This design was run with modified .lib files in place of the original ASAP7 PDK's. Gate delays, capacitances and power were changed (see the excerpt below), so these are not the results of the original ASAP7. The PDK's .lef, .gds and wire RC files are unchanged.

===== src/rtl/pc_gen_if.sv =====
// Fetch-front interface: stall/redirect/training inputs and the registered fetch PC with its prediction.
// Signal names keep the block's published port names so integration scripts can match them directly.
interface pc_gen_if #(
  parameter int XLEN = 32
);
  logic            pc_gen_stall_in;
  logic            pc_gen_redirect_en_in;
  logic [XLEN-1:0] pc_gen_redirect_addr_in;
  logic            pc_gen_update_en_in;
  logic [XLEN-1:0] pc_gen_update_pc_in;
  logic [XLEN-1:0] pc_gen_update_target_in;
  logic            pc_gen_update_taken_in;
  logic [XLEN-1:0] pc_gen_pc_out;
  logic            pc_gen_valid_out;
  logic            pc_gen_pred_taken_out;
  logic [XLEN-1:0] pc_gen_pred_target_out;

  modport master (
    output pc_gen_stall_in, pc_gen_redirect_en_in, pc_gen_redirect_addr_in,
           pc_gen_update_en_in, pc_gen_update_pc_in, pc_gen_update_target_in,
           pc_gen_update_taken_in,
    input  pc_gen_pc_out, pc_gen_valid_out, pc_gen_pred_taken_out, pc_gen_pred_target_out
  );

  modport slave (
    input  pc_gen_stall_in, pc_gen_redirect_en_in, pc_gen_redirect_addr_in,
           pc_gen_update_en_in, pc_gen_update_pc_in, pc_gen_update_target_in,
           pc_gen_update_taken_in,
    output pc_gen_pc_out, pc_gen_valid_out, pc_gen_pred_taken_out, pc_gen_pred_target_out
  );
endinterface


===== src/rtl/pc_gen.sv =====
// Next-fetch PC generator with direct-mapped BTB and 2-bit counters; redirect lands one cycle later.
// Stall holds the PC (redirect still wins); BTB training never stalls and is independent of the PC path.
module pc_gen #(
  parameter int              XLEN        = 32,
  parameter int              BTB_ENTRIES = 16,
  parameter logic [XLEN-1:0] RESET_ADDR  = '0,
  parameter int              PC_INC      = 4
) (
  input logic    clock_in,
  input logic    reset_n_in,
  pc_gen_if.slave bus
);
  localparam int IDX  = $clog2(BTB_ENTRIES);
  localparam int TAGW = XLEN - IDX - 2;

  typedef logic [IDX-1:0]  idx_t;
  typedef logic [TAGW-1:0] tag_t;

  typedef struct packed {
    logic            vld;
    tag_t            tag;
    logic [XLEN-1:0] tgt;
    logic [1:0]      ctr;
  } btb_entry_t;

  logic [XLEN-1:0] pc_q;
  logic            valid_q;
  btb_entry_t      btb_q [BTB_ENTRIES];

  idx_t            lk_idx;
  btb_entry_t      lk_ent;
  logic            lk_hit;
  logic            pred_taken;
  logic [XLEN-1:0] pred_target;
  logic [XLEN-1:0] pc_seq;
  logic [XLEN-1:0] pc_nxt;

  idx_t            up_idx;
  tag_t            up_tag;
  btb_entry_t      up_ent;
  btb_entry_t      up_new;
  logic            up_hit;
  logic            unused_up_low;

  // Predictions are suppressed until the first fetch is valid.
  always_comb begin
    lk_idx      = pc_q[IDX+1:2];
    lk_ent      = btb_q[lk_idx];
    lk_hit      = valid_q && lk_ent.vld && (lk_ent.tag == pc_q[XLEN-1:IDX+2]);
    pc_seq      = pc_q + XLEN'(PC_INC);
    pred_taken  = lk_hit && lk_ent.ctr[1];
    pred_target = lk_hit ? lk_ent.tgt : pc_seq;
  end

  always_comb begin
    pc_nxt = pc_q;
    if (bus.pc_gen_redirect_en_in) begin
      pc_nxt = bus.pc_gen_redirect_addr_in;
    end else if (!valid_q || bus.pc_gen_stall_in) begin
      pc_nxt = pc_q;
    end else if (pred_taken) begin
      pc_nxt = pred_target;
    end else begin
      pc_nxt = pc_seq;
    end
  end

  always_ff @(posedge clock_in or negedge reset_n_in) begin
    if (!reset_n_in) begin
      pc_q    <= RESET_ADDR;
      valid_q <= 1'b0;
    end else begin
      pc_q    <= pc_nxt;
      valid_q <= 1'b1;
    end
  end

  assign unused_up_low = ^bus.pc_gen_update_pc_in[1:0];

  always_comb begin
    up_idx = bus.pc_gen_update_pc_in[IDX+1:2];
    up_tag = bus.pc_gen_update_pc_in[XLEN-1:IDX+2];
    up_ent = btb_q[up_idx];
    up_hit = up_ent.vld && (up_ent.tag == up_tag);
    up_new = up_ent;
    if (up_hit) begin
      if (bus.pc_gen_update_taken_in) begin
        if (up_ent.ctr != 2'b11) up_new.ctr = up_ent.ctr + 2'd1;
        up_new.tgt = bus.pc_gen_update_target_in;
      end else if (up_ent.ctr != 2'b00) begin
        up_new.ctr = up_ent.ctr - 2'd1;
      end
    end else if (bus.pc_gen_update_taken_in) begin
      up_new = '{vld: 1'b1, tag: up_tag, tgt: bus.pc_gen_update_target_in, ctr: 2'b10};
    end
  end

  // Written at the edge, so a same-cycle lookup still sees the old entry.
  always_ff @(posedge clock_in or negedge reset_n_in) begin
    if (!reset_n_in) begin
      for (int i = 0; i < BTB_ENTRIES; i++) begin
        btb_q[i] <= '{vld: 1'b0, tag: '0, tgt: '0, ctr: 2'b01};
      end
    end else if (bus.pc_gen_update_en_in) begin
      btb_q[up_idx] <= up_new;
    end
  end

  assign bus.pc_gen_pc_out          = pc_q;
  assign bus.pc_gen_valid_out       = valid_q;
  assign bus.pc_gen_pred_taken_out  = pred_taken;
  assign bus.pc_gen_pred_target_out = pred_target;
endmodule

===== src/flat_wrapper.sv =====
// flat-port wrapper written by rule: the top's interface ports become plain ports
module pc_gen_flat 
#(
  parameter int              XLEN        = 32,
  parameter int              BTB_ENTRIES = 16,
  parameter logic [XLEN-1:0] RESET_ADDR  = '0,
  parameter int              PC_INC      = 4
)
  (clock_in, reset_n_in, bus_pc_gen_stall_in, bus_pc_gen_redirect_en_in, bus_pc_gen_redirect_addr_in, bus_pc_gen_update_en_in, bus_pc_gen_update_pc_in, bus_pc_gen_update_target_in, bus_pc_gen_update_taken_in, bus_pc_gen_pc_out, bus_pc_gen_valid_out, bus_pc_gen_pred_taken_out, bus_pc_gen_pred_target_out);
  pc_gen_if #(.XLEN(XLEN)) bus_i ();
  input logic clock_in;
  input logic reset_n_in;
  input wire logic [$bits(bus_i.pc_gen_stall_in)-1:0] bus_pc_gen_stall_in;
  input wire logic [$bits(bus_i.pc_gen_redirect_en_in)-1:0] bus_pc_gen_redirect_en_in;
  input wire logic [$bits(bus_i.pc_gen_redirect_addr_in)-1:0] bus_pc_gen_redirect_addr_in;
  input wire logic [$bits(bus_i.pc_gen_update_en_in)-1:0] bus_pc_gen_update_en_in;
  input wire logic [$bits(bus_i.pc_gen_update_pc_in)-1:0] bus_pc_gen_update_pc_in;
  input wire logic [$bits(bus_i.pc_gen_update_target_in)-1:0] bus_pc_gen_update_target_in;
  input wire logic [$bits(bus_i.pc_gen_update_taken_in)-1:0] bus_pc_gen_update_taken_in;
  output wire logic [$bits(bus_i.pc_gen_pc_out)-1:0] bus_pc_gen_pc_out;
  output wire logic [$bits(bus_i.pc_gen_valid_out)-1:0] bus_pc_gen_valid_out;
  output wire logic [$bits(bus_i.pc_gen_pred_taken_out)-1:0] bus_pc_gen_pred_taken_out;
  output wire logic [$bits(bus_i.pc_gen_pred_target_out)-1:0] bus_pc_gen_pred_target_out;
  assign bus_i.pc_gen_stall_in = bus_pc_gen_stall_in;
  assign bus_i.pc_gen_redirect_en_in = bus_pc_gen_redirect_en_in;
  assign bus_i.pc_gen_redirect_addr_in = bus_pc_gen_redirect_addr_in;
  assign bus_i.pc_gen_update_en_in = bus_pc_gen_update_en_in;
  assign bus_i.pc_gen_update_pc_in = bus_pc_gen_update_pc_in;
  assign bus_i.pc_gen_update_target_in = bus_pc_gen_update_target_in;
  assign bus_i.pc_gen_update_taken_in = bus_pc_gen_update_taken_in;
  assign bus_pc_gen_pc_out = bus_i.pc_gen_pc_out;
  assign bus_pc_gen_valid_out = bus_i.pc_gen_valid_out;
  assign bus_pc_gen_pred_taken_out = bus_i.pc_gen_pred_taken_out;
  assign bus_pc_gen_pred_target_out = bus_i.pc_gen_pred_target_out;
  pc_gen #(.XLEN(XLEN), .BTB_ENTRIES(BTB_ENTRIES), .RESET_ADDR(RESET_ADDR), .PC_INC(PC_INC)) u_core (.clock_in(clock_in), .reset_n_in(reset_n_in), .bus(bus_i));
endmodule

===== config.mk =====
export PLATFORM = asap7
export DESIGN_NAME = pc_gen_flat
export DESIGN_NICKNAME = d
export VERILOG_FILES = /design/src/rtl/pc_gen_if.sv /design/src/rtl/pc_gen.sv /design/src/flat_wrapper.sv
export SDC_FILE = /design/constraint.sdc
export NUM_CORES = 2
export LEC_CHECK = 0
export BUFFER_PORTS_ARGS = -buffer_cell BUFx2_ASAP7_75t_R
export CORE_AREA = 1 1 58.3 29.9
export CORNER = TC
export DETAILED_ROUTE_END_ITERATION = 16
export DIE_AREA = 0 0 59.3 30.9
export PLACE_DENSITY_LB_ADDON = 0.2
export SLEW_MARGIN = 15
export SYNTH_ARGS = -nofsm -noshare
export SYNTH_HDL_FRONTEND = slang
export SYNTH_SLANG_ARGS = --single-unit
export TC_NLDM_LIB_FILES = /design/modified/asap7sc7p5t_AO_RVT_TT_nldm_211120.lib /design/modified/asap7sc7p5t_INVBUF_RVT_TT_nldm_220122.lib /design/modified/asap7sc7p5t_OA_RVT_TT_nldm_211120.lib /design/modified/asap7sc7p5t_SIMPLE_RVT_TT_nldm_211120.lib /design/modified/asap7sc7p5t_SEQ_RVT_TT_nldm_220123.lib

===== constraint.sdc =====
# times in ps, capacitances in fF
create_clock -name clock_in -period 960 [get_ports clock_in]
set_input_delay 48 -clock clock_in [delete_from_list [all_inputs] [get_ports clock_in]]
set_output_delay 48 -clock clock_in [all_outputs]
set_load 1 [all_outputs]

===== asap7_excerpts/config.mk =====
# From asap7/config.mk (excerpt)
# A value set with ?= is a default, which the design's own settings replace.
export DONT_USE_CELLS          = *x1p*_ASAP7* *xp*_ASAP7*
export DONT_USE_CELLS          += SDF* ICG*
export IO_PLACER_H             ?= M4
export IO_PLACER_V             ?= M5
export PLACE_DENSITY ?= 0.60
export MIN_ROUTING_LAYER       ?= M2
export MIN_CLK_ROUTING_LAYER   ?= M4
export MAX_ROUTING_LAYER       ?= M7

===== asap7_excerpts/tech.lef =====
# From asap7/lef/asap7_tech_1x_201209.lef (excerpt)
LAYER M2
  TYPE ROUTING ;
  DIRECTION HORIZONTAL ;
  WIDTH 0.018 ;
  PITCH 0.045 0.036 ;
END M2
LAYER M3
  TYPE ROUTING ;
  DIRECTION VERTICAL ;
  PITCH 0.036 ;
  WIDTH 0.018 ;
END M3
LAYER M4
  TYPE ROUTING ;
  DIRECTION HORIZONTAL ;
  PITCH 0.048 ;
  WIDTH 0.024 ;
END M4
LAYER M5
  TYPE ROUTING ;
  DIRECTION VERTICAL ;
  PITCH 0.048 ;
  WIDTH 0.024 ;
END M5
LAYER M6
  TYPE ROUTING ;
  DIRECTION HORIZONTAL ;
  PITCH 0.064 ;
  WIDTH 0.032 ;
END M6
LAYER M7
  TYPE ROUTING ;
  DIRECTION VERTICAL ;
  PITCH 0.064 ;
  WIDTH 0.032 ;
  TYPE ROUTING ;
  DIRECTION VERTICAL ;
END M7
# From asap7/lef/asap7sc7p5t_28_R_1x_220121a.lef (excerpt)
SITE asap7sc7p5t
  CLASS CORE ;
  SIZE 0.054 BY 0.270 ;
END asap7sc7p5t

===== asap7_excerpts/setRC.tcl =====
# From asap7/setRC.tcl (excerpt)
# Resistance in kohm and capacitance in fF, per um of wire. Final timing uses extracted values instead.
set_layer_rc -layer M2 -resistance 4.62311E-02 -capacitance 1.84542E-01
set_layer_rc -layer M3 -resistance 3.63251E-02 -capacitance 1.53955E-01
set_layer_rc -layer M4 -resistance 2.03083E-02 -capacitance 1.89434E-01
set_layer_rc -layer M5 -resistance 1.93005E-02 -capacitance 1.71593E-01
set_layer_rc -layer M6 -resistance 1.18619E-02 -capacitance 1.76146E-01
set_layer_rc -layer M7 -resistance 1.25311E-02 -capacitance 1.47030E-01
set_wire_rc -signal -resistance 3.23151E-02 -capacitance 1.73323E-01
set_wire_rc -clock -resistance 5.13971E-02 -capacitance 1.44549E-01

===== asap7_excerpts/modified/cells.lib =====
/* modified .lib: these are not the original PDK's values */
/* Excerpt of the modified library that the flow read. It holds, for a selection of cell families,
   the type with the most total area after synthesis. It also covers part of the worst setup path
   after synthesis. Delay tables are given for some arcs of that path, cut to the rows and columns
   near its slews and loads. The other tables are samples, cut to their first index points. All
   files have the units and conditions of the first. Everything else is left out. */
/* /design/modified/asap7sc7p5t_AO_RVT_TT_nldm_211120.lib (modified) */
library (asap7sc7p5t_AO_RVT_TT_nldm_211120) {
  delay_model : table_lookup;
  capacitive_load_unit (1,ff);
  leakage_power_unit : "1pW";
  time_unit : "1ps";
  voltage_unit : "1V";
  input_threshold_pct_fall : 50;
  input_threshold_pct_rise : 50;
  nom_voltage : 0.7;
  output_threshold_pct_fall : 50;
  output_threshold_pct_rise : 50;
  slew_lower_threshold_pct_fall : 10;
  slew_lower_threshold_pct_rise : 10;
  slew_upper_threshold_pct_fall : 90;
  slew_upper_threshold_pct_rise : 90;
  lu_table_template (delay_template_7x7_x1) {
    variable_1 : input_net_transition;
    variable_2 : total_output_net_capacitance;
  }
  power_lut_template (power_template_7x7_x1) {
    variable_1 : input_transition_time;
    variable_2 : total_output_net_capacitance;
  }
  cell (AO21x1_ASAP7_75t_R) {
    area : 0.08748;
    leakage_power () {
      value : 195.346;
    }
    pin (Y) {
      direction : output;
      function : "(A1 * A2) + (B)";
      timing () {
        related_pin : "A2";
        timing_sense : positive_unate;
        timing_type : combinational;
        cell_fall (delay_template_7x7_x1) {
          index_1 ("5, 10, 20, 40");
          index_2 ("0.72, 1.44, 2.88");
          values ( \
            "18.1433, 21.0392, 26.06", \
            "19.5081, 22.4074, 27.3283", \
            "22.4051, 25.2964, 30.3052", \
            "27.1451, 30.1605, 35.3436" \
          );
        }
      }
      internal_power () {
        related_pin : "B";
        when : "(!A1 * !A2)";
        rise_power (power_template_7x7_x1) {
          index_1 ("5, 10");
          index_2 ("0.72, 1.44");
          values ( \
            "0.100061, 0.104075", \
            "0.0959429, 0.0997296" \
          );
        }
      }
    }
    pin (A1) {
      direction : input;
      capacitance : 0.67279;
    }
    pin (A2) {
      direction : input;
      capacitance : 0.689724;
    }
    pin (B) {
      direction : input;
      capacitance : 0.690592;
    }
  }
}
/* /design/modified/asap7sc7p5t_INVBUF_RVT_TT_nldm_220122.lib (modified) */
library (asap7sc7p5t_INVBUF_RVT_TT_nldm_211120) {
  lu_table_template (delay_template_7x7_x1) {
    variable_1 : input_net_transition;
    variable_2 : total_output_net_capacitance;
  }
  cell (BUFx2_ASAP7_75t_R) {
    area : 0.0729;
    leakage_power () {
      value : 290.587;
    }
    pin (Y) {
      direction : output;
      function : "A";
    }
    pin (A) {
      direction : input;
      capacitance : 0.646478;
    }
  }
  cell (BUFx4f_ASAP7_75t_R) {
    area : 0.11664;
    pin (Y) {
      direction : output;
      function : "A";
      timing () {
        related_pin : "A";
        timing_sense : positive_unate;
        timing_type : combinational;
        cell_fall (delay_template_7x7_x1) {
          index_1 ("40, 80");
          index_2 ("5.76, 11.52, 23.04");
          values ( \
            "42.9367, 49.9939, 62.9228", \
            "54.5428, 61.814, 74.8888" \
          );
        }
      }
    }
    pin (A) {
      direction : input;
      capacitance : 1.21507;
    }
  }
  cell (INVx1_ASAP7_75t_R) {
    area : 0.04374;
    leakage_power () {
      value : 70.0876;
    }
    pin (Y) {
      direction : output;
      function : "!A";
      timing () {
        related_pin : "A";
        timing_sense : negative_unate;
        timing_type : combinational;
        cell_rise (delay_template_7x7_x1) {
          index_1 ("5, 10");
          index_2 ("0.72, 1.44");
          values ( \
            "10.3607, 14.7619", \
            "13.049, 17.4239" \
          );
        }
      }
    }
    pin (A) {
      direction : input;
      capacitance : 0.619928;
    }
  }
}
/* /design/modified/asap7sc7p5t_OA_RVT_TT_nldm_211120.lib (modified) */
library (asap7sc7p5t_OA_RVT_TT_nldm_211120) {
  lu_table_template (delay_template_7x7_x1) {
    variable_1 : input_net_transition;
    variable_2 : total_output_net_capacitance;
  }
  power_lut_template (power_template_7x7_x1) {
    variable_1 : input_transition_time;
    variable_2 : total_output_net_capacitance;
  }
  cell (OA211x2_ASAP7_75t_R) {
    area : 0.11664;
    leakage_power () {
      value : 240.838;
    }
    pin (Y) {
      direction : output;
      function : "(A1 * B * C) + (A2 * B * C)";
      timing () {
        related_pin : "A1";
        timing_sense : positive_unate;
        timing_type : combinational;
        cell_rise (delay_template_7x7_x1) {
          index_1 ("5, 10");
          index_2 ("1.44, 2.88, 5.76");
          values ( \
            "38.0318, 44.0844, 54.1898", \
            "40.0688, 46.129, 56.2224" \
          );
        }
      }
      internal_power () {
        related_pin : "C";
        when : "(!A1 * A2 * B)";
        rise_power (power_template_7x7_x1) {
          index_1 ("5, 10, 20");
          index_2 ("1.44, 2.88, 5.76");
          values ( \
            "0.195223, 0.201635, 0.209828", \
            "0.193178, 0.199735, 0.208491", \
            "0.191722, 0.197776, 0.206005" \
          );
        }
      }
    }
    pin (A1) {
      direction : input;
      capacitance : 0.463687;
    }
    pin (A2) {
      direction : input;
      capacitance : 0.491063;
    }
    pin (B) {
      direction : input;
      capacitance : 0.374121;
    }
    pin (C) {
      direction : input;
      capacitance : 0.384231;
    }
  }
}
/* /design/modified/asap7sc7p5t_SIMPLE_RVT_TT_nldm_211120.lib (modified) */
library (asap7sc7p5t_SIMPLE_RVT_TT_nldm_211120) {
  lu_table_template (delay_template_7x7_x1) {
    variable_1 : input_net_transition;
    variable_2 : total_output_net_capacitance;
  }
  cell (AND2x2_ASAP7_75t_R) {
    area : 0.08748;
    leakage_power () {
      value : 302.568;
    }
    pin (Y) {
      direction : output;
      function : "(A * B)";
      timing () {
        related_pin : "B";
        timing_sense : positive_unate;
        timing_type : combinational;
        cell_fall (delay_template_7x7_x1) {
          index_1 ("20, 40");
          index_2 ("1.44, 2.88");
          values ( \
            "35.3401, 39.8227", \
            "44.7073, 49.3454" \
          );
        }
      }
    }
    pin (A) {
      direction : input;
      capacitance : 0.492993;
    }
    pin (B) {
      direction : input;
      capacitance : 0.536848;
    }
  }
  cell (MAJx2_ASAP7_75t_R) {
    area : 0.13122;
    leakage_power () {
      value : 285.129;
    }
    pin (Y) {
      direction : output;
      function : "(A * B) + (A * C) + (B * C)";
      timing () {
        related_pin : "A";
        timing_sense : positive_unate;
        timing_type : combinational;
        cell_rise (delay_template_7x7_x1) {
          index_1 ("5, 10, 20");
          index_2 ("1.44, 2.88, 5.76");
          values ( \
            "18.3175, 21.5678, 27.0867", \
            "19.5644, 22.8083, 28.3269", \
            "22.2986, 25.5298, 31.0477" \
          );
        }
      }
    }
    pin (A) {
      direction : input;
      capacitance : 0.537856;
    }
    pin (B) {
      direction : input;
      capacitance : 1.01494;
    }
    pin (C) {
      direction : input;
      capacitance : 0.863109;
    }
  }
  cell (NAND2x1_ASAP7_75t_R) {
    area : 0.08748;
    leakage_power () {
      value : 169.698;
    }
    pin (Y) {
      direction : output;
      function : "(!A) + (!B)";
      timing () {
        related_pin : "A";
        timing_sense : negative_unate;
        timing_type : combinational;
        cell_rise (delay_template_7x7_x1) {
          index_1 ("5, 10, 20");
          index_2 ("0.72, 1.44");
          values ( \
            "11.4148, 14.6754", \
            "13.3018, 16.6694", \
            "17.3258, 20.63" \
          );
        }
      }
    }
    pin (A) {
      direction : input;
      capacitance : 0.990183;
    }
    pin (B) {
      direction : input;
      capacitance : 0.990331;
    }
  }
  cell (NOR2x1_ASAP7_75t_R) {
    area : 0.08748;
    leakage_power () {
      value : 112.426;
    }
    pin (Y) {
      direction : output;
      function : "(!A * !B)";
      timing () {
        related_pin : "A";
        timing_sense : negative_unate;
        timing_type : combinational;
        cell_rise (delay_template_7x7_x1) {
          index_1 ("5, 10, 20");
          index_2 ("0.72, 1.44, 2.88");
          values ( \
            "7.78677, 10.1407, 14.778", \
            "9.04829, 11.4208, 16.0822", \
            "11.0512, 13.6912, 18.3776" \
          );
        }
      }
    }
    pin (A) {
      direction : input;
      capacitance : 1.06144;
    }
    pin (B) {
      direction : input;
      capacitance : 1.07821;
    }
  }
  cell (OR3x1_ASAP7_75t_R) {
    area : 0.08748;
    leakage_power () {
      value : 243.015;
    }
    pin (Y) {
      direction : output;
      function : "(A) + (B) + (C)";
      timing () {
        related_pin : "C";
        timing_sense : positive_unate;
        timing_type : combinational;
        cell_fall (delay_template_7x7_x1) {
          index_1 ("20, 40");
          index_2 ("0.72, 1.44, 2.88, 5.76");
          values ( \
            "34.2788, 38.2297, 44.7479, 56.0735", \
            "38.3354, 42.3254, 48.8886, 60.1823" \
          );
        }
      }
    }
    pin (A) {
      direction : input;
      capacitance : 0.721641;
    }
    pin (B) {
      direction : input;
      capacitance : 0.674736;
    }
    pin (C) {
      direction : input;
      capacitance : 0.675085;
    }
  }
  cell (OR4x1_ASAP7_75t_R) {
    area : 0.10206;
    pin (Y) {
      direction : output;
      function : "(A) + (B) + (C) + (D)";
      timing () {
        related_pin : "D";
        timing_sense : positive_unate;
        timing_type : combinational;
        cell_fall (delay_template_7x7_x1) {
          index_1 ("10, 20, 40");
          index_2 ("1.44, 2.88");
          values ( \
            "45.9171, 53.1748", \
            "47.9909, 55.2478", \
            "51.7312, 58.9514" \
          );
        }
      }
    }
    pin (A) {
      direction : input;
      capacitance : 0.727333;
    }
    pin (B) {
      direction : input;
      capacitance : 0.673263;
    }
    pin (C) {
      direction : input;
      capacitance : 0.668288;
    }
    pin (D) {
      direction : input;
      capacitance : 0.692023;
    }
  }
  cell (OR5x1_ASAP7_75t_R) {
    area : 0.11664;
    pin (Y) {
      direction : output;
      function : "(A) + (B) + (C) + (D) + (E)";
      timing () {
        related_pin : "E";
        timing_sense : positive_unate;
        timing_type : combinational;
        cell_fall (delay_template_7x7_x1) {
          index_1 ("20, 40");
          index_2 ("1.44, 2.88, 5.76");
          values ( \
            "58.235, 66.2429, 79.2881", \
            "61.8037, 69.8003, 82.8439" \
          );
        }
      }
    }
    pin (A) {
      direction : input;
      capacitance : 0.630326;
    }
    pin (B) {
      direction : input;
      capacitance : 0.572994;
    }
    pin (C) {
      direction : input;
      capacitance : 0.570967;
    }
    pin (D) {
      direction : input;
      capacitance : 0.571736;
    }
    pin (E) {
      direction : input;
      capacitance : 0.617252;
    }
  }
  cell (TIEHIx1_ASAP7_75t_R) {
    area : 0.04374;
    leakage_power () {
      value : 1.27141;
    }
    pin (H) {
      direction : output;
      function : "1";
    }
  }
  cell (XNOR2x2_ASAP7_75t_R) {
    area : 0.16038;
    leakage_power () {
      value : 525.112;
    }
    pin (Y) {
      direction : output;
      function : "(A * B) + (!A * !B)";
      timing () {
        related_pin : "A";
        timing_sense : positive_unate;
        timing_type : combinational;
        when : "B";
        cell_rise (delay_template_7x7_x1) {
          index_1 ("5, 10, 20");
          index_2 ("1.44, 2.88");
          values ( \
            "17.8753, 20.892", \
            "18.8178, 21.8341", \
            "20.6529, 23.6592" \
          );
        }
      }
    }
    pin (A) {
      direction : input;
      capacitance : 1.245;
    }
    pin (B) {
      direction : input;
      capacitance : 1.20365;
    }
  }
}
/* /design/modified/asap7sc7p5t_SEQ_RVT_TT_nldm_220123.lib (modified) */
library (asap7sc7p5t_SEQ_RVT_TT_nldm_220123) {
  lu_table_template (delay_template_7x7) {
    variable_1 : input_net_transition;
    variable_2 : total_output_net_capacitance;
  }
  power_lut_template (passive_power_template_7x1) {
    variable_1 : input_transition_time;
  }
  cell (DFFASRHQNx1_ASAP7_75t_R) {
    area : 0.37908;
    leakage_power () {
      value : 481.887;
    }
    pin (QN) {
      direction : output;
      function : "IQN";
      timing () {
        related_pin : "CLK";
        timing_sense : non_unate;
        timing_type : rising_edge;
        cell_fall (delay_template_7x7) {
          index_1 ("5, 10");
          index_2 ("2.88, 5.76");
          values ( \
            "57.1337, 68.5485", \
            "58.6036, 70.0183" \
          );
        }
      }
    }
    pin (CLK) {
      direction : input;
      capacitance : 0.45827;
      internal_power () {
        when : "(!D * !RESETN * !SETN * !QN)";
        rise_power (passive_power_template_7x1) {
          index_1 ("5, 10, 20");
          values ( \
            "0.315077, 0.311647, 0.305889" \
          );
        }
      }
    }
    pin (D) {
      direction : input;
      capacitance : 0.556062;
    }
    pin (RESETN) {
      direction : input;
      capacitance : 0.732392;
    }
    pin (SETN) {
      direction : input;
      capacitance : 1.06866;
    }
    ff (IQN,IQNN) {
      clear : "!SETN";
      clocked_on : "CLK";
      next_state : "!D";
      preset : "!RESETN";
    }
  }
}

Results with the modified .lib:
# == Yosys cells after proc, flatten, opt, wreduce, memory -nomap -nowiden ==
# Cells that the tools add are included.
# classes
addsub,3
mul,0
div,0
n_lt_le_gt_ge,3
n_eq_ne,4
n_shift,0
mux,20
n_bitwise,2
n_reduce_logical,8
# op_table
op,count
976-bit bitwise mux,1
61-bit binary-select mux with 4-bit select,2
61-bit two-way mux,6
61-bit demux with 4-bit select,1
32-bit two-way mux,5
26-bit equality test,2
34-bit two-way mux,1
32-bit by 3-bit adder with 32-bit output (second input constant),1
27-bit two-way mux,1
5-bit greater-or-equal comparator (second input constant),2
4-bit inverter with 5-bit output,2
2-bit two-way mux,3
1-bit logical AND,5
5-bit by 1-bit < comparator with 1-bit output (second input constant),1
2-bit inequality test (second input constant),2
2-bit by 1-bit adder with 2-bit output (second input constant),1
2-bit nonzero test,1
2-bit by 1-bit subtractor with 2-bit output (second input constant),1
1-bit zero test,1
1-bit logical OR,1
# word_totals
ff_bits,1009
latch_bits,0
mem_bits_rw,0
mem_bits_ro,0
in_bits,102
output_inout_bits,66
n_memories,0

# == Depth between registers and ports, before layout ==
# logic_depth
word_depth,10
depth_mapped,16

# == Worst setup path before layout ==
# No wires, ideal clock.
# synth_timing
path_kind,reg-to-output
startpoint,reg u_core.pc_q[2] (netlist: u_core.bus.pc_gen_pc_out[2])
endpoint,out bus_pc_gen_pred_target_out[30]
t_arrival_ps,624.2
required_time_ps,912.0
slack_ps,287.8
path_stages_with_launch,12
path_buffers,2
path_cell_list,DFFASRHQNx1 > BUFx4f > BUFx3 > OR5x1 > OR5x1 > OR4x1 > OR4x1 > OR4x1 > OR3x1 > OR3x1 > AND2x2 > AO21x1
# synth_between
elab_chain_len,7
word_cells_on_any_way,9
classes_between,1 x add/sub; 1 x eq/ne; 4 x mux; 1 x bitwise; 2 x reduce/logical
# synth_lines
item,line,text
start: declaration,pc_gen.sv:26,logic [XLEN-1:0] pc_q;
start signal: assignment,pc_gen.sv:73,pc_q <= pc_nxt;
4-bit inverter with 5-bit output (not written as such),pc_gen.sv:48,lk_ent = btb_q[lk_idx];
61-bit binary-select mux with 4-bit select,pc_gen.sv:48,
61-bit two-way mux (not written as such) (2 in a row),pc_gen.sv:48,
26-bit equality test / 1-bit logical AND (equally long branches),pc_gen.sv:49,lk_hit = valid_q && lk_ent.vld && (lk_ent.tag == pc_q[XLEN-1:IDX+2]);
1-bit logical AND,pc_gen.sv:49,
32-bit two-way mux (*),pc_gen.sv:52,pred_target = lk_hit ? lk_ent.tgt : pc_seq;
end: declaration,flat_wrapper.sv:23,output wire logic [$bits(bus_i.pc_gen_pred_target_out)-1:0] bus_pc_gen_pred_target_out;
# Mark *: on every way between the ends. The rest lies on a longest branch, timed or not. The select of a mux whose other input is x is not followed.

# == Worst setup path in the final report ==
# layout_timing
startpoint,reg u_core.pc_q[2] (netlist: u_core.bus.pc_gen_pc_out[2])
endpoint,out bus_pc_gen_pred_target_out[16]
# Same word-level chain as after synthesis.

# == Use of the excerpt's cells after synthesis ==
# synth_cells_by_type
cell,count,total_area_um2
DFFASRHQNx1,1009,382.492
AO21x1,1094,95.703
OA211x2,811,94.595
NAND2x1,963,84.243
BUFx2,691,50.374
NOR2x1,528,46.189
AND2x2,439,38.404
INVx1,730,31.930
OR3x1,324,28.344
OR4x1,60,6.124
XNOR2x2,29,4.651
OR5x1,14,1.633
MAJx2,2,0.262
BUFx4f,1,0.117
TIEHIx1,1,0.044
types not in the excerpt (28),1003,114.759
all cells,7699,979.863

# == Worst setup path after synthesis, arc by arc ==
# No wires, ideal clock.
# synth_launch
path_kind,reg-to-output
launch_clock_arrival_ps,0.0
# synth_arcs
cell,arc,edges,input_slew_ps,load_fF,cell_delay_ps
DFFASRHQNx1,CLK to QN,rise to fall,0.0,5.64,66.6
BUFx4f,A to Y,fall to fall,47.3,6.41,45.9
BUFx3,A to Y,fall to fall,22.0,5.95,38.4
OR5x1,A to Y,fall to fall,24.0,3.27,59.5
OR5x1,E to Y,fall to fall,37.4,5.03,79.1
OR4x1,C to Y,fall to fall,50.0,3.94,65.2
OR4x1,C to Y,fall to fall,39.4,3.82,62.8
OR4x1,D to Y,fall to fall,38.3,2.65,57.5
OR3x1,C to Y,fall to fall,30.4,3.13,47.9
OR3x1,C to Y,fall to fall,30.9,1.61,41.2
AND2x2,B to Y,fall to fall,20.4,2.06,37.5
AO21x1,A2 to Y,fall to fall,17.5,1.00,22.8
# synth_capture
t_arrival_ps,624.2
required_time_ps,912.0
slack_ps,287.8

Results with the modified .lib:
==> results.sh <==
export IMPL_setup_viol=0
export IMPL_fmax_ghz=1.06
export IMPL_gp_congestion=0.619
export IMPL_crit_chain="BUFx3 -> BUFx16f -> NOR2x1 -> OA211x2 -> AO21x1 -> OR4x1 -> AND4x1 -> OR5x1 -> OR4x1 -> OR3x1 -> BUFx3 -> AO21x1 -> BUFx2"
export IMPL_cp_arrival_ps=895
export IMPL_die_x_um=59.3
export IMPL_clk_latency_ps=144
export IMPL_die_area_um2=1830
export IMPL_start_kind="register"
export IMPL_num_rows=106
export IMPL_grt_overflow_total=0
export IMPL_crit_family="simple AND/OR/NAND/NOR gates"
export IMPL_viasPerCell=8.89
export IMPL_grt_max_degree=154
export IMPL_crit_path_max_incr_delay_ps=85
export IMPL_end_kind="output port"
export IMPL_core_area_um2=1640
export IMPL_pin_count=168
export IMPL_nets=8637
export IMPL_mostFrequentLayoutCell="AO21x1"
export IMPL_yosysWarnings=1
export IMPL_die_h_um=30.9
export IMPL_drt_initial_drc_count=2508
export IMPL_syn2layout_area_growth_pct=7.69
export IMPL_rsz0062_at_grt="false"
export IMPL_final_antenna_net_count=0
export IMPL_min_period_over_period=0.982
export IMPL_wl_m2_um=8430
export IMPL_hold_path_class="in -> reg"
export IMPL_clkSinkCount=1009
export IMPL_layout_common_cells="AO21x1, TIEHIx1, DFFASRHQNx1"
export IMPL_synth_ff_type="DFFASRHQNx1"
export IMPL_ff2ff_setup_slack_ps=158
export IMPL_ys_seq_area_frac=0.390
export IMPL_yosys_register_bits=1009
export IMPL_fin_setup_tns_ps=0
export IMPL_dr_total_vias=79000
export IMPL_critical_path_class="reg -> out"
export IMPL_final_hold_violation_count=0
export IMPL_grtUsageTotal=0.182
export IMPL_status="completed"
export IMPL_cts_buffer_depth=3
export IMPL_startpoint="u_core.bus.pc_gen_pc_out[2]"
export IMPL_port_buffers=165
export IMPL_setup_slack_ps=17.4
export IMPL_relSlewSlack=0.0952
export IMPL_cap_violations=0
export IMPL_grt_pass1_vias=65700
export IMPL_cp_slowest_cell="DFFASRHQNx1"
export IMPL_crit_path_end="bus_pc_gen_pred_target_out[16]"
export IMPL_r2r_end="u_core.bus.pc_gen_pc_out[0]"
export IMPL_clockRootBuffer="BUFx16f"
export IMPL_drt_total_wl_um=29000
export IMPL_clock_skew_ps=18.7
export IMPL_finalMaxSlewViolations=0
export IMPL_min_period_ps=943
export IMPL_drcViolationCount=0
export IMPL_crit_path_max_fanout=85
export IMPL_peakVddDrop_mv=2.37
export IMPL_hpwlAfterDp_um=17400
export IMPL_cts_buffers=44
export IMPL_clk_pin_slew_worst_paths_ps=30
export IMPL_drive_gt1_frac=0.288
export IMPL_p_per_area_nw_per_um2=4750
export IMPL_dp_slack_ps=108
export IMPL_hp_start="bus_pc_gen_redirect_addr_in[21]"
export IMPL_p_leak_nw=1240
export IMPL_tritoncts="done"
export IMPL_rr_worst_depth=14
export IMPL_avgSynthCellArea_um2=0.127
export IMPL_m3_length_um=13700
export IMPL_cp_data_required_time_ps=912
export IMPL_m4WireLength_um=5940
export IMPL_initial_core_util=0.598
export IMPL_num_antenna_cells=0
export IMPL_wl_per_cell_um=3.26
export IMPL_synthArstFlopShare=1.00
export IMPL_first_pass_iters=4
export IMPL_yosysUniqueCellTypes=43
export IMPL_reg2reg_from="u_core.bus.pc_gen_pc_out[2]"
export IMPL_syn_inst=7699
export IMPL_grt_pass1_wl_um=41100
export IMPL_path_depth=13
export IMPL_netlist_area_um2=980
export IMPL_tightest_slew_ps=290
export IMPL_cts_htree_levels=2
export IMPL_crit_buf_inv=4
## worst reg2reg max path: cells and delay by family, from the launching register on
family | cells | stage delay [ps]
and+or+nand+nor | 7 | 364
DFF | 1 | 85
AOI/OAI and AO/OA | 3 | 122
buffers and inverters | 4 | 221
## report_power, final
group          switching [W]  internal [W]
logic               0.000920       0.00104
registers           0.000288       0.00178
clock network       0.000470      0.000514
## flip-flops by register name, indices dropped and copies added, names as in the netlist
register / cells
u_core.btb_q: 976
u_core.bus.pc_gen_valid_out: 1
u_core.bus.pc_gen_pc_out: 32
## cell type report
type	count	area, um2
Sequential cell	1009	382
Fill cell	9100	583
Clock buffer	59	22.1
Inverter	733	32.6
Tie cell	1010	44.2
Timing Repair Buffer	494	48.4
Tap cell	320	9.33
Clock inverter	21	2.80
Multi-Input combinational cell	5243	513
## layer usage
metal / vias up / share of wire / GRT usage
M1: 26800 / - / -
M2: 43100 / 0.29 / 0.433
M3: 8381 / 0.47 / 0.365
M4: 689 / 0.20 / 0.0631
M5: 32 / 0.029 / 0.0318
M6: 8 / 0.0012 / 0
M7: - / 0.00062 / 0.000937
## kinds of logic after synthesis
family / share of synthesized area
fa+ha+maj: 0.000268
xor+xnor: 0.00524
compound gates: 0.288
buf+inv: 0.0865
flops: 0.390
other cells: 0.0000446
simple gates: 0.230
## synth_stat cells (3+ instances only)
master	number	area share
AO21x1	1094	0.098
DFFASRHQNx1	1009	0.39
NAND2x1	963	0.086
OA211x2	811	0.097
INVx1	730	0.033
BUFx2	691	0.051
NOR2x1	528	0.047
OA21x2	461	0.048
AND2x2	439	0.039
OR3x1	324	0.029
AND3x1	90	0.0080
OAI21x1	66	0.0079
OR2x2	66	0.0059
OR4x1	60	0.0062
AOI21x1	57	0.0068
AO22x1	31	0.0042
XNOR2x2	29	0.0047
AO211x2	24	0.0057
AO32x1	22	0.0026
AOI211x1	20	0.0036
OA33x2	20	0.0030
BUFx3	18	0.0016
NOR3x1	17	0.0028
AND4x1	16	0.0017
AO221x1	16	0.0024
AOI22x1	16	0.0024
OR5x1	14	0.0017
NAND3x1	12	0.0020
OAI22x1	12	0.0018
OA31x2	9	0.0020
AO33x2	8	0.0012
OA22x2	5	0.00074
OA221x2	4	0.00095
INVx2	3	0.00018
XOR2x2	3	0.00049
## worst min path at each step
stage / slack [ps] / endpoint / cells past startpoint
after CTS: 0.1 / u_core.btb_q[76] / 3
after floorplan: 25 / u_core.btb_q[0] / 0
after detailed placement: 63 / u_core.btb_q[713] / 1
after global placement: 62 / u_core.btb_q[896] / 1
after global routing: 9 / u_core.bus.pc_gen_pc_out[21] / 6
final: 14 / u_core.bus.pc_gen_pc_out[21] / 6
## stage by stage
stage | utilization | hold slack [ps] | std cells | total power [W] | area (um2)
floorplan | - | 25.3 | 8708 | 0.00374 | 1020
global placement | 0.620 | 62.2 | 8660 | 0.00398 | 1010
detailed placement | 0.620 | 62.7 | 8660 | 0.00400 | 1010
CTS | 0.641 | 0.144 | 8870 | 0.00495 | 1050
global route | 0.644 | 9.00 | 8889 | 0.00512 | 1060
finish | 0.644 | 14.1 | 8889 | 0.00501 | 1060
## what timing repair did
| action | in CTS | in global routing |
|---|---|---|
| pin swaps | 1 | 10 |
| setup buffers | 1 | 9 |
| hold endpoints to repair | 412 | 0 |
| cloned | 1 | 4 |
| hold buffers | 128 | 0 |
| setup endpoints to repair | 32 | 14 |
Power figures use the tool's default switching activity.
